[config.mk]
export PLATFORM = ihp-sg13g2
export DESIGN_NAME = softmax_stream_max_subtract
export DESIGN_NICKNAME = d
export VERILOG_FILES = /design/src/rtl/softmax_stream_max_subtract.sv
export SDC_FILE = /design/constraint.sdc
export NUM_CORES = 1
export LEC_CHECK = 0
export BUFFER_PORTS_ARGS = -buffer_cell sg13g2_buf_2
export CAP_MARGIN = 15
export CORE_MARGIN = 20
export CORE_UTILIZATION = 40
export CTS_CLUSTER_SIZE = 8
export DETAILED_ROUTE_END_ITERATION = 7
export GPL_ROUTABILITY_DRIVEN = 0
export GPL_TIMING_DRIVEN = 0
export PLACE_DENSITY_LB_ADDON = 0.2
export REMOVE_ABC_BUFFERS = 1
export SYNTH_ARGS = -nofsm -noshare
export SYNTH_HDL_FRONTEND = slang
export SYNTH_SLANG_ARGS = --single-unit
[constraint.sdc]
create_clock -name clk -period 2.7 [get_ports clk]
set_input_delay 0.405 -clock clk [delete_from_list [all_inputs] [get_ports clk]]
set_output_delay 0.405 -clock clk [all_outputs]
set_load 0.02 [all_outputs]
[src/rtl/softmax_stream_max_subtract.sv]
// Softmax front-end: buffers an N_CH-element frame, tracks its maximum, then
// streams saturated (x_i - max) differences with index/last tags under backpressure.
module softmax_stream_max_subtract #(
    parameter int unsigned DATA_WIDTH = 32,
    parameter int unsigned INTEGER    = 16,
    parameter int unsigned FRACTION   = 16,
    parameter int unsigned N_CH       = 4,
    localparam int unsigned IDX_W     = (N_CH > 1) ? $clog2(N_CH) : 1
) (
    input  logic                  clk,
    input  logic                  reset,
    input  logic                  flush,
    input  logic                  in_valid,
    output logic                  in_ready,
    input  logic [DATA_WIDTH-1:0] in_data,
    output logic                  out_valid,
    input  logic                  out_ready,
    output logic [DATA_WIDTH-1:0] out_data,
    output logic [IDX_W-1:0]      out_index,
    output logic                  out_last,
    output logic [DATA_WIDTH-1:0] max_out,
    output logic                  busy
);

    localparam int unsigned CNT_W = $clog2(N_CH + 1);
    // Width mismatch here flags an inconsistent INTEGER/FRACTION split.
    localparam logic [DATA_WIDTH-1:0] MOST_NEG = {1'b1, {(INTEGER + FRACTION - 1){1'b0}}};

    typedef enum logic [0:0] {S_LOAD, S_DRAIN} state_t;

    state_t                state, state_nxt;
    logic [IDX_W-1:0]      wr_cnt, wr_cnt_nxt;
    logic [CNT_W-1:0]      rd_cnt, rd_cnt_nxt;
    logic                  accept, load_out, done;
    logic [DATA_WIDTH-1:0] mem [N_CH];
    logic [IDX_W-1:0]      rd_idx;
    logic [DATA_WIDTH-1:0] rd_elem;
    logic signed [DATA_WIDTH:0] diff;
    logic [DATA_WIDTH-1:0] sat_diff;

    assign rd_idx  = rd_cnt[IDX_W-1:0];
    assign rd_elem = mem[rd_idx];

    // One extra bit keeps the difference exact; only negative overflow is possible.
    assign diff     = $signed({rd_elem[DATA_WIDTH-1], rd_elem}) - $signed({max_out[DATA_WIDTH-1], max_out});
    assign sat_diff = (diff[DATA_WIDTH] && !diff[DATA_WIDTH-1]) ? MOST_NEG : diff[DATA_WIDTH-1:0];

    // Next-state and handshake decode; flush discards any concurrent handshake.
    always_comb begin
        state_nxt  = state;
        wr_cnt_nxt = wr_cnt;
        rd_cnt_nxt = rd_cnt;
        accept     = 1'b0;
        load_out   = 1'b0;
        done       = 1'b0;
        if (flush) begin
            state_nxt  = S_LOAD;
            wr_cnt_nxt = '0;
            rd_cnt_nxt = '0;
        end else begin
            case (state)
                S_LOAD: begin
                    if (in_valid) begin
                        accept = 1'b1;
                        if (wr_cnt == IDX_W'(N_CH - 1)) begin
                            wr_cnt_nxt = '0;
                            state_nxt  = S_DRAIN;
                        end else begin
                            wr_cnt_nxt = wr_cnt + IDX_W'(1);
                        end
                    end
                end
                S_DRAIN: begin
                    done     = out_valid && out_ready && out_last;
                    load_out = (!out_valid || out_ready) && (rd_cnt < CNT_W'(N_CH));
                    if (load_out) begin
                        rd_cnt_nxt = rd_cnt + CNT_W'(1);
                    end
                    if (done) begin
                        rd_cnt_nxt = '0;
                        state_nxt  = S_LOAD;
                    end
                end
                default: state_nxt = S_LOAD;
            endcase
        end
    end

    always_ff @(posedge clk or negedge reset) begin
        if (!reset) begin
            state    <= S_LOAD;
            wr_cnt   <= '0;
            rd_cnt   <= '0;
            in_ready <= 1'b1;
            busy     <= 1'b0;
        end else begin
            state    <= state_nxt;
            wr_cnt   <= wr_cnt_nxt;
            rd_cnt   <= rd_cnt_nxt;
            in_ready <= (state_nxt == S_LOAD);
            busy     <= (wr_cnt_nxt != '0) || (state_nxt == S_DRAIN);
        end
    end

    // Frame buffer contents need no reset.
    always_ff @(posedge clk) begin
        if (accept) begin
            mem[wr_cnt] <= in_data;
        end
    end

    // Running maximum and output register.
    always_ff @(posedge clk or negedge reset) begin
        if (!reset) begin
            max_out   <= '0;
            out_valid <= 1'b0;
            out_data  <= '0;
            out_index <= '0;
            out_last  <= 1'b0;
        end else begin
            if (accept) begin
                if (wr_cnt == '0 || $signed(in_data) > $signed(max_out)) begin
                    max_out <= in_data;
                end
            end
            if (flush) begin
                out_valid <= 1'b0;
                out_last  <= 1'b0;
            end else if (load_out) begin
                out_valid <= 1'b1;
                out_data  <= sat_diff;
                out_index <= rd_idx;
                out_last  <= (rd_cnt == CNT_W'(N_CH - 1));
            end else if (done) begin
                out_valid <= 1'b0;
            end
        end
    end

endmodule

# Word-level counts from Yosys, hierarchy flattened
# Memories as Yosys holds them, arrays and structs flattened.
# Index checks and enable logic that the tools add are counted.
[classes]
n_addsub = 3
n_lt_le_gt_ge = 2
n_eq_ne = 2
mux = 28
bitwise_logic = 3
reduce_logical = 18
[op_table]
columns = ["cell", "n"]
rows = [
  ["$sub 32x32->33", 1],
  ["$gt 32x32->1", 1],
  ["$mux 32", 1],
  ["$mux 1", 18],
  ["$mux 3", 4],
  ["$mux 2", 4],
  ["$reduce_and 2->1", 3],
  ["$reduce_bool 2->1", 3],
  ["$reduce_bool 3->1", 2],
  ["$logic_and 1x1->1", 4],
  ["$add 3x1->3 const B", 1],
  ["$eq 3x2->1 const B", 1],
  ["$logic_or 1x1->1", 3],
  ["$lt 3x3->1 const B", 1],
  ["$not 1->1", 3],
  ["$add 2x1->2 const B", 1],
  ["$eq 2x2->1 const B", 1],
  ["$logic_not 1->1", 2],
  ["$logic_not 2->1", 1],
  ["$pmux 1 s2", 1],
]
[word_totals]
ff_bits = 76
ram_bits = 128
in_bits = 37
output_inout_bits = 70
memories = 1
[mem_list]
columns = ["name", "words", "word_bits", "rd", "rd_clocked_by_memory_dff", "write_ports", "line_no", "text"]
rows = [
  ["mem", 4, 32, 1, 0, 1, "35", "logic [DATA_WIDTH-1:0] mem [N_CH];"],
]

# Depth between registers and ports, before layout
# Gate-level depths: netlist of the first run.
[logic_depth]
depth_word = 7
ltp_mapped = 16
depth_no_buf = 11

# Least setup slack after synthesis of the first run
# OpenSTA, ideal clock, no wires.
[synth_timing]
kind = "register to register"
startpoint = "register rd_cnt[0]"
endpoint = "register out_data[23]"
t_arrival_ps = 2086
slack_ps = 485
stages_incl_launch_ff = 17
synth_period_minus_slack_ps = 2215
path_cell_list = "dfrbpq_1 -> buf_16 -> mux4_1 -> a21oi_1 -> a221oi_1 -> buf_4 -> a21oi_2 -> or4_1 -> buf_2 -> a21oi_2 -> o21ai_1 -> a221oi_1 -> nor3_2 -> a21o_2 -> buf_8 -> buf_16 -> o21ai_1"
[synth_between]
elab_chain_len = 5
[synth_rtl]
columns = ["element", "line_no", "text"]
rows = [
  ["start, declared", "33", "logic [CNT_W-1:0] rd_cnt, rd_cnt_nxt;"],
  ["start signal, assigned", "99", "rd_cnt <= rd_cnt_nxt;"],
  ["$mem_v2 4x32 or $lt 3x3->1 (tied branches)", "n/a", ""],
  ["$sub 32x32->33 or $logic_and 1x1->1 (tied branches)", "45, 75", ""],
  ["$logic_not 1->1 or $mux 1 (tied branches)", "46, 61", ""],
  ["$logic_and 1x1->1 or $mux 1 (tied branches)", "46, 56", ""],
  ["$mux 32 or $reduce_and 2->1 (tied branches)", "n/a", ""],
  ["end signal, assigned", "131", "out_data <= sat_diff;"],
  ["end, declared", "18", "output logic [DATA_WIDTH-1:0] out_data,"],
]
# Parallel ways exist; a longest one is shown, timed or not.
# A chain may end at the register's enable or synchronous reset.

# Final worst setup path of the first run
[layout_timing]
startpoint = "register rd_cnt[0]"
endpoint = "register out_data[18]"
# The elaborated chain is that of the path after synthesis.

==> flow_summary_export.csv, run 1 <==
group,metric,value,unit
run_status,status,"finished, final reports clean",
clock_network,cts_hold_buf,0,
critical_path,cp_cell_sequence,"buf_4 -> buf_4 -> mux4_1 -> xnor2_1 -> or4_1 -> nor2_2 -> nand3_1 -> a21oi_1 -> nor4_2 -> a221oi_1 -> nor3_2 -> a21o_2 -> buf_4 -> buf_8 -> o21ai_1",
clock_network,cts_buffers,31,
drt,ant_nets,0,
synth,ys_seq_area_share,46.7,%
timing,hold_viol,0,
floorplanning,taps,0,
finish,final_util,47.7,%
finish,n_fill_cell,3030,
critical_path,endpoint_kind,"flop",
floorplanning,io-pin-count,107,
synth,yosys_warnings,1,
floorplanning,dieHeight,271,um
global_route,grt_max_degree,9,
timing,slew_headroom,85.6,%
drt,drc,0,
critical_path,r2r-end,"out_data[18]",
critical_path,reg2regPathDepth,15,
drt,drt-metal2-wl,25.1,mm
critical_path,critPathCapture,"out_data[18]",
drt,first_iter_violations,541,
drt,wirelength,50.3,mm
critical_path,slowest_stage,"or4_1",
synth,synth_ff_type,"dfrbpq_1",
drt,routed-via-count,9471,
timing,timing.final.crit_share,97.9,%
global_route,grt_util_all_layers,8.80,%
drt,wl_metal4,1.53,mm
drt,drtPass1Iterations,5,
global_route,antenna_found_initial,0,
finish,n_antenna_cell,0,
finish,drive_above_1_share,12.1,%
critical_path,crit_type,"flop to flop",
critical_path,slowest_delay,310,ps
drt,viasPerCell,6.42,
clock_network,cts-root-buf,"buf_8",
timing,tightest_slew,361,ps
drt,wl_per_cell,34.1,um
clock_network,cts_max_level,2,
floorplanning,die_area,73600,um2
timing,period_minus_slack,2640,ps
critical_path,cp_top_family,"simple AND/OR/NAND/NOR gates",
finish,area_delta_synth_final,16.7,%
timing,rsz0062_at_grt,"yes",
power,power,13.1,mW
clock_network,tritoncts,"built",
finish,layout.nets,1511,
critical_path,cp_num_cells,15,
power,power.leakage,1860,nW
synth,syn-cell-area,21400,um2
clock_network,cts.sinks,204,
timing,drv_fanout,0,
power,ir_worst_vdd,7.03,mV
floorplanning,row_count,60,
synth,synth_area_per_cell,18.0,um2
clock_network,clock_path_buffers,3,
clock_network,clock_latency,310,ps
timing,final-setup-viol-count,0,
critical_path,critPathMaxFanout,8,
critical_path,cp_common_cell,"buf_4",
place,hpwl,38.5,mm
place,post-place-ws,-1730,ps
power,powerDensity,525,nW/um2
place,portBuffers,106,
timing,skew,7.63,ps
finish,final_area,25000,um2
timing,drv_slew,0,
synth,yosys_register_bits,204,
place,post_dp_cell_area,23000,um2
global_route,grt_pass1_wl,73.6,mm
hold_path,worstHoldPathType,"flop to flop",
global_route,overflow,0,
timing,worst_slack,57.7,ps
critical_path,start_kind,"flop",
floorplanning,core_area,52400,um2
critical_path,critical_path_arrival,2820,ps
flow_run,maxCapViolations,0,
hold_path,worstHoldStart,"out_data[11]",
drt,dr_wl_metal3,23.7,mm
floorplanning,initial_core_util,40.9,%
critical_path,r2r-start,"rd_cnt[0]",
global_route,grt_pass1_vias,9770,
critical_path,r2r_slack,60,ps
critical_path,crit_buf_inv,4,
critical_path,critPathRequiredTime,2880,ps
clock_network,cts.clk_slew.worst_paths,30,ps
synth,ys_types,36,
timing,max_freq,378,MHz
critical_path,startpoint,"rd_cnt[0]",
floorplanning,die_x,271,um
synth,synthCells,1191,
==> sequential cells by signal (all words and copies together) (netlist names) <==
signal,count
busy,1
out_last,1
out_valid,1
wr_cnt,2
in_ready,1
out_data,32
max_out,32
rd_cnt,3
state,1
out_index,2
mem,128
==> final cells by class <==
type / count / area (um2) / share of cell area (%)
Clock inverter: 1 / 10.9 / 0.0436
Timing Repair Buffer: 235 / 2200 / 8.80
Tie cell: 128 / 929 / 3.72
Inverter: 60 / 327 / 1.31
Sequential cell: 204 / 10000 / 40.0
Multi-Input combinational cell: 814 / 10100 / 40.5
Clock buffer: 33 / 1390 / 5.56
==> worst register-to-register path: cells and delay by family (launching register included) <==
| kind | cells | stage delay [ps] |
|---|---|---|
| muxes | 1 | 280 |
| buffers and inverters | 4 | 550 |
| DFF | 1 | 230 |
| and+or+nand+nor | 5 | 710 |
| AOI/OAI and AO/OA | 4 | 610 |
| xor gates and xnor gates | 1 | 140 |
==> repair_timing <==
item | 4_1_cts | 5_1_grt
pin swaps | 9 | 29
setup buffers | 20 | 22
endpoints found under the setup margin | 40 | 38
cloned | 0 | 0
gates resized for setup | 37 | 18
==> where the power goes <==
part,internal [mW],switching [mW]
clock,1.64,0.935
sequential,5.50,0.535
combinational,1.90,2.59
==> logic make-up (layout without fill, tap and decap cells) <==
family,count (synthesis),in the layout,synth area share [%]
multiplexers,161,161,16.6
XOR/XNOR,75,75,5.09
AO/OA/AOI/OAI,264,264,12.9
buffers and inverters,172,329,6.07
AND/OR/NAND/NOR,314,314,12.6
other,1,128,0.0339
flip-flops,204,204,46.7
==> worst min path at each step <==
stage	to	cells after the start	slack [ps]
after detailed placement	out_data[25]	2	280
after CTS	mem[0][22]	2	280
after global placement	out_data[4]	2	270
after floorplan	rd_cnt[2]	2	270
after global routing	mem[0][22]	2	280
final	out_data[11]	2	280
==> per-layer routing <==
metal,GRT usage [%],up-vias,share of wire [%]
Metal5,0,-,0.018
Metal4,0.282,2,3.0
Metal3,15.0,230,47
Metal2,20.5,4412,50
Metal1,-,4827,-
==> placed cells by master (no fill, tap or decap), types with 2 or more instances in the layout <==
cell type,instances
nor3_2,2
a22oi_1,43
o21ai_1,100
nor2_2,4
or4_1,3
mux2_1,129
mux4_1,32
and2_1,19
nand3_1,25
buf_16,31
and3_1,6
nor4_1,11
nand4_1,8
a221oi_1,19
buf_1,102
a21oi_2,2
nor3_1,27
nand3b_1,2
and4_1,6
a21oi_1,54
nor2_1,54
buf_2,117
nand2_1,101
a21o_1,45
or2_1,6
buf_4,5
xnor2_1,47
or3_1,2
dfrbpq_2,2
nand2b_1,19
inv_1,60
dfrbpq_1,202
nor2b_1,18
buf_8,13
xor2_1,28
tiehi,128
==> cells in the mapped netlist (6+ instances only) <==
master    number  area (um2)
a221oi_1      19         276
nor3_1        28         254
nor2_1        56         406
and3_1         6        76.2
mux4_1        32        1220
inv_1         60         327
xnor2_1       47         682
nand3_1       25         227
o21ai_1      100         907
buf_4          6        87.1
and4_1         6        87.1
a21o_1        45         572
nor4_1        12         131
a22oi_1       43         466
nand4_1        8        87.1
xor2_1        28         406
nor2b_1       18         163
nand2b_1      19         172
a21oi_1       54         490
buf_1         98         711
dfrbpq_1     204        9990
and2_1        19         172
nand2_1      101         733
mux2_1       129        2340
or2_1          6        54.4
==> per-stage QoR <==
| stage | hold slack, ps | TNS (ps) | instances |
|---|---|---|---|
| after global placement | 272 | -421630 | 1312 |
| after floorplan | 274 | -106220 | 1206 |
| after CTS | 283 | 0 | 1454 |
| after detailed placement | 276 | -50110 | 1402 |
| after global routing | 275 | -3050 | 1475 |
| final | 279 | 0 | 1475 |
Note: power is estimated with default switching activity, not from simulation.
==> run 2: changes to the inputs <==
--- a/config.mk
+++ b/config.mk
@@ -7,12 +7,15 @@
 export LEC_CHECK = 0
 export BUFFER_PORTS_ARGS = -buffer_cell sg13g2_buf_2
 export CAP_MARGIN = 15
+export CELL_PAD_IN_SITES_DETAIL_PLACEMENT = 0
+export CELL_PAD_IN_SITES_GLOBAL_PLACEMENT = 2
 export CORE_MARGIN = 20
 export CORE_UTILIZATION = 40
 export CTS_CLUSTER_SIZE = 8
 export DETAILED_ROUTE_END_ITERATION = 7
 export GPL_ROUTABILITY_DRIVEN = 0
 export GPL_TIMING_DRIVEN = 0
+export MAX_ROUTING_LAYER = Metal4
 export PLACE_DENSITY_LB_ADDON = 0.2
 export REMOVE_ABC_BUFFERS = 1
 export SYNTH_ARGS = -nofsm -noshare
==> run 2 against run 1 <==
Global-route usage up 3.8 points. Fmax up 2.6%. Hold slack better by 0.61 ps. Largest cell class unchanged. Largest power group unchanged. Highest routed layer is now Metal4.
==> flow_summary_export.csv, run 2 (synthesis gave the netlist of run 1 again) <==
group,metric,value,unit
run_status,status,"finished, final reports clean",
hold_path,worstHoldPathType,"flop to flop",
drt,drc,0,
timing,period_minus_slack,2580,ps
critical_path,startpoint,"rd_cnt[0]",
critical_path,r2r-end,"out_data[0]",
finish,final_util,47.9,%
finish,layout_commonest_cell,"dfrbpq_1",
drt,ant_nets,0,
power,clkPwrFrac,19.6,%
critical_path,critPathCapture,"out_data[0]",
drt,wirelength,52.0,mm
critical_path,crit_type,"flop to flop",
timing,rsz0062_at_grt,"yes",
power,ir_worst_vdd,13.0,mV
place,hpwl,39.7,mm
floorplanning,row_count,60,
power,switching_power,4.03,mW
timing,tightest_slew,365,ps
power,intPower,9.04,mW
global_route,grt_pass1_wl,75.3,mm
clock_network,cts.sinks,204,
drt,viasPerCell,6.30,
critical_path,critPathRequiredTime,2870,ps
floorplanning,taps,0,
power,switching_share,30.9,%
drt,drtPass1Iterations,4,
drt,first_iter_violations,361,
power,powerDensity,521,nW/um2
critical_path,reg2regPathDepth,16,
floorplanning,core_area,52400,um2
floorplanning,dieHeight,271,um
clock_network,cts-root-buf,"buf_8",
finish,layout.nets,1511,
global_route,grt_pass1_vias,9744,
place,post_dp_cell_area,23000,um2
global_route,grt_util_all_layers,12.6,%
finish,regMostFlops,"mem",
finish,drive_above_1_share,12.5,%
power,sequentialPowerShare,46.2,%
clock_network,clock_latency,310,ps
clock_network,tritoncts,"built",
drt,routed-via-count,9296,
critical_path,critical_path_arrival,2740,ps
floorplanning,die_x,271,um
clock_network,clock_path_buffers,3,
timing,final-setup-viol-count,0,
critical_path,r2r_slack,120,ps
critical_path,r2r-start,"rd_cnt[0]",
global_route,overflow,0,
place,portBuffers,106,
timing,slew_headroom,85.4,%
finish,layout.cells.non_filler,1475,
timing,drv_fanout,0,
place,post-place-ws,-1580,ps
timing,timing.final.crit_share,95.4,%
critical_path,start_kind,"flop",
timing,hold_viol,0,
global_route,antenna_found_initial,0,
power,power_frac_comb,34.2,%
global_route,grt_max_degree,9,
finish,area_delta_synth_final,17.2,%
clock_network,cts_hold_buf,0,
floorplanning,io-pin-count,107,
clock_network,cts.clk_slew.worst_paths,30,ps
power,power,13.1,mW
power,power.leakage,1850,nW
floorplanning,initial_core_util,40.9,%
timing,max_freq,388,MHz
timing,worst_slack,124,ps
clock_network,cts_max_level,2,
timing,skew,10.2,ps
clock_network,cts_buffers,31,
drt,wl_per_cell,35.2,um
flow_run,maxCapViolations,0,
critical_path,critPathMaxFanout,6,
critical_path,endpoint_kind,"flop",
finish,largest_reg_flops,128,
finish,n_antenna_cell,0,
place,placed_cells,1402,
timing,drv_slew,0,
floorplanning,die_area,73600,um2
finish,reg.largest.list,"mem (128), max_out (32), out_data (32)",
finish,final_area,25100,um2
finish,final_cell_mix,"dfrbpq_1 (202), mux2_1 (129), tiehi (128)",
-- run 2: area by class of cell --
type / instances / area, um2
clock buffers: 33 / 1390
multi-input cells: 814 / 10100
inverters: 60 / 327
fillers: 3054 / 27300
flip-flops and latches: 204 / 10000
tie cells: 128 / 929
repair buffers: 235 / 2300
clock inverters: 1 / 10.9
-- run 2: worst max-delay path, cell delays in order, from the launching register on --
cell and delay (ps):
dfrbpq_2 220, buf_8 100, buf_16 80, mux4_1 240
o21ai_1 110, a221oi_1 230, a21oi_2 110, or4_1 290
a21oi_2 130, o21ai_1 80, buf_2 110, a221oi_1 170
nor3_2 80, a21o_2 200, buf_8 110, buf_8 80
o21ai_1 100
-- run 2: routing by layer --
| metal | global-route usage [%] | routed length [um] |
|---|---|---|
| Metal2 | 20.3 | 25500 |
| Metal3 | 16.4 | 25700 |
| Metal4 | 0.0764 | 785 |
| Metal5 | - | 0 |
-- run 2: worst min path at each step --
stage / slack [ps] / to / depth (start not counted) / startpoint
after floorplan: 270 / rd_cnt[2] / 2 / rd_cnt[2]
after global placement: 270 / out_data[25] / 2 / out_data[25]
after detailed placement: 280 / out_data[24] / 2 / out_data[24]
after CTS: 270 / mem[1][14] / 2 / in_data[14]
after global routing: 260 / mem[1][14] / 2 / in_data[14]
final: 280 / out_data[2] / 2 / out_data[2]
-- run 2: repair_timing --
action,CTS,global route
resized for setup,38,22
pin swaps,7,31
setup buffers,17,24
endpoints found under the setup margin,62,39
-- run 2: per-stage QoR --
stage          TNS, ps  hold WS, ps
2_1_floorplan  -106220          274
3_3_place_gp   -447810          272
3_5_place_dp    -55560          276
4_1_cts          -7.80          267
5_1_grt          -1540          260
6_report             0          280
-- run 2: power groups by stage --
| stage | sequential (mW) | clock (mW) | combinational (mW) |
|---|---|---|---|
| floorplan | 6.17 | 0 | 2.75 |
| global placement | 6.07 | 0 | 4.29 |
| detailed placement | 6.07 | 0 | 4.34 |
| CTS | 6.04 | 2.59 | 4.43 |
| global route | 6.13 | 2.70 | 4.94 |
| finish | 6.04 | 2.57 | 4.47 |
==> run 3: changes to the inputs <==
--- a/config.mk
+++ b/config.mk
@@ -17,6 +17,7 @@
 export GPL_TIMING_DRIVEN = 0
 export MAX_ROUTING_LAYER = Metal4
 export PLACE_DENSITY_LB_ADDON = 0.2
+export RECOVER_POWER = 50
 export REMOVE_ABC_BUFFERS = 1
 export SYNTH_ARGS = -nofsm -noshare
 export SYNTH_HDL_FRONTEND = slang
==> run 3 against run 2 <==
Combinational power shrank 2%. Highest routed layer unchanged. Core utilization shrank 0.19 points. Non-clock buffer count is the same. Design area shrank 0.41%. Final cell count is the same.
==> flow_summary_export.csv, run 3 (synthesis gave the netlist of run 1 again) <==
group,metric,value,unit
finish,final_area,25000,um2
timing,drv_fanout,0,
global_route,grt_pass1_vias,9744,
drt,wl_metal4,834,um
finish,layout.cells.non_filler,1475,
timing,hold_viol,0,
hold_path,min_to,"out_data[18]",
timing,tightest_slew,362,ps
finish,n_fill_cell,3066,
finish,area_delta_synth_final,16.7,%
clock_network,cts_max_level,2,
flow_run,maxCapViolations,0,
power,power.leakage,1850,nW
drt,wl_per_cell,35.1,um
finish,layout_commonest_cell,"dfrbpq_1",
power,powerDensity,520,nW/um2
critical_path,start_kind,"flop",
clock_network,tritoncts,"built",
clock_network,cts.sinks,204,
drt,dr_wl_metal3,25.7,mm
finish,regMostFlops,"mem",
floorplanning,io-pin-count,107,
critical_path,critPathRequiredTime,2870,ps
finish,drive_above_1_share,8.68,%
drt,drt-metal2-wl,25.3,mm
drt,wirelength,51.8,mm
global_route,grt_pass1_wl,75.3,mm
drt,first_iter_violations,354,
global_route,overflow,0,
drt,drc,0,
finish,reg.largest.list,"mem (128), max_out (32), out_data (32)",
critical_path,r2r-start,"rd_cnt[0]",
clock_network,cts.clk_slew.worst_paths,30,ps
critical_path,endpoint_kind,"flop",
run_status,status,"finished, final reports clean",
clock_network,cts_buffers,31,
hold_path,worstHoldStart,"out_data[18]",
drt,ant_nets,0,
floorplanning,die_x,271,um
timing,final-setup-viol-count,0,
critical_path,reg2regPathDepth,16,
finish,n_antenna_cell,0,
floorplanning,initial_core_util,40.9,%
floorplanning,row_count,60,
floorplanning,taps,0,
place,post_dp_cell_area,23000,um2
critical_path,r2r_slack,120,ps
drt,routed.top_layer,"Metal4",
global_route,antenna_found_initial,0,
timing,slew_headroom,85.6,%
power,ir_worst_vdd,13.0,mV
timing,timing.final.crit_share,95.5,%
timing,period_minus_slack,2580,ps
drt,drtPass1Iterations,4,
clock_network,clock_latency,310,ps
timing,skew,8.83,ps
critical_path,r2r-end,"out_data[0]",
drt,viasPerCell,6.30,
place,hpwl,39.7,mm
finish,largest_reg_flops,128,
finish,final_cell_mix,"dfrbpq_1 (202), buf_1 (153), mux2_1 (129)",
finish,layout.nets,1511,
clock_network,cts-root-buf,"buf_8",
critical_path,critical_path_arrival,2740,ps
clock_network,clock_path_buffers,3,
global_route,grt_util_all_layers,12.6,%
critical_path,crit_type,"flop to flop",
global_route,grt_max_degree,9,
floorplanning,die_area,73600,um2
timing,rsz0062_at_grt,"yes",
clock_network,cts_hold_buf,0,
drt,routed-via-count,9290,
place,placed_cells,1402,
timing,drv_slew,0,
timing,max_freq,388,MHz
hold_path,min_path_cells,2,
hold_path,worstHoldPathType,"flop to flop",
place,portBuffers,106,
critical_path,critPathMaxFanout,6,
floorplanning,core_area,52400,um2
floorplanning,dieHeight,271,um
## run 3: worst max path at each step
stage,startpoint,end,cells after the start
3_3_place_gp,in_valid,max_out[4],6
6_report,rd_cnt[0],out_data[0],16
4_1_cts,rd_cnt[0],out_data[9],16
2_1_floorplan,in_valid,max_out[0],5
5_1_grt,rd_cnt[0],out_data[0],16
3_5_place_dp,rd_cnt[0],out_data[9],16
## run 3: area by class of cell
class	instances	area (um2)	share of cell area [%]
clock buffers	33	1390	5.56
clock inverters	1	10.9	0.0436
inverters	60	327	1.31
multi-input cells	814	10100	40.5
flip-flops and latches	204	10000	40.0
tie cells	128	929	3.72
repair buffers	235	2200	8.79
## run 3: what timing repair did
action,4_1_cts,5_1_grt
resized for setup,38,22
setup endpoints to repair,62,39
setup buffers,17,24
cloned,0,0
pin swaps,7,31
## run 3: layer usage
layer	GRT usage [%]	vias to the layer above
Metal1	-	4816
Metal2	20.3	4389
Metal3	16.4	85
Metal4	0.0764	0
Metal5	-	-
## run 3: power by group
part	internal [mW]	switching, mW
clock	1.64	0.930
sequential	5.50	0.524
combinational	1.83	2.56
total	8.97	4.02
## run 3: metrics by stage
step                      power [mW]  worst slack, ps  hold slack (ps)  utilization (%)  TNS, ps
after detailed placement        10.4            -1580              276             43.9   -55560
after global routing            13.7            -87.2              260             47.7    -1540
after floorplan                 8.91            -1880              274                -  -106220
after global placement          10.4            -6310              272             42.6  -447810
after CTS                       13.1            -7.80              267             47.1    -7.80
final                           13.0              122              278             47.7        0
## run 3: critical path, cell delays in order (launching register included)
cell	delay, ps
dfrbpq_2	220
buf_8	100
buf_16	80
mux4_1	240
o21ai_1	110
a221oi_1	230
a21oi_2	110
or4_1	290
a21oi_2	130
o21ai_1	80
buf_2	110
a221oi_1	170
nor3_2	80
a21o_2	200
buf_8	110
buf_8	80
o21ai_1	100
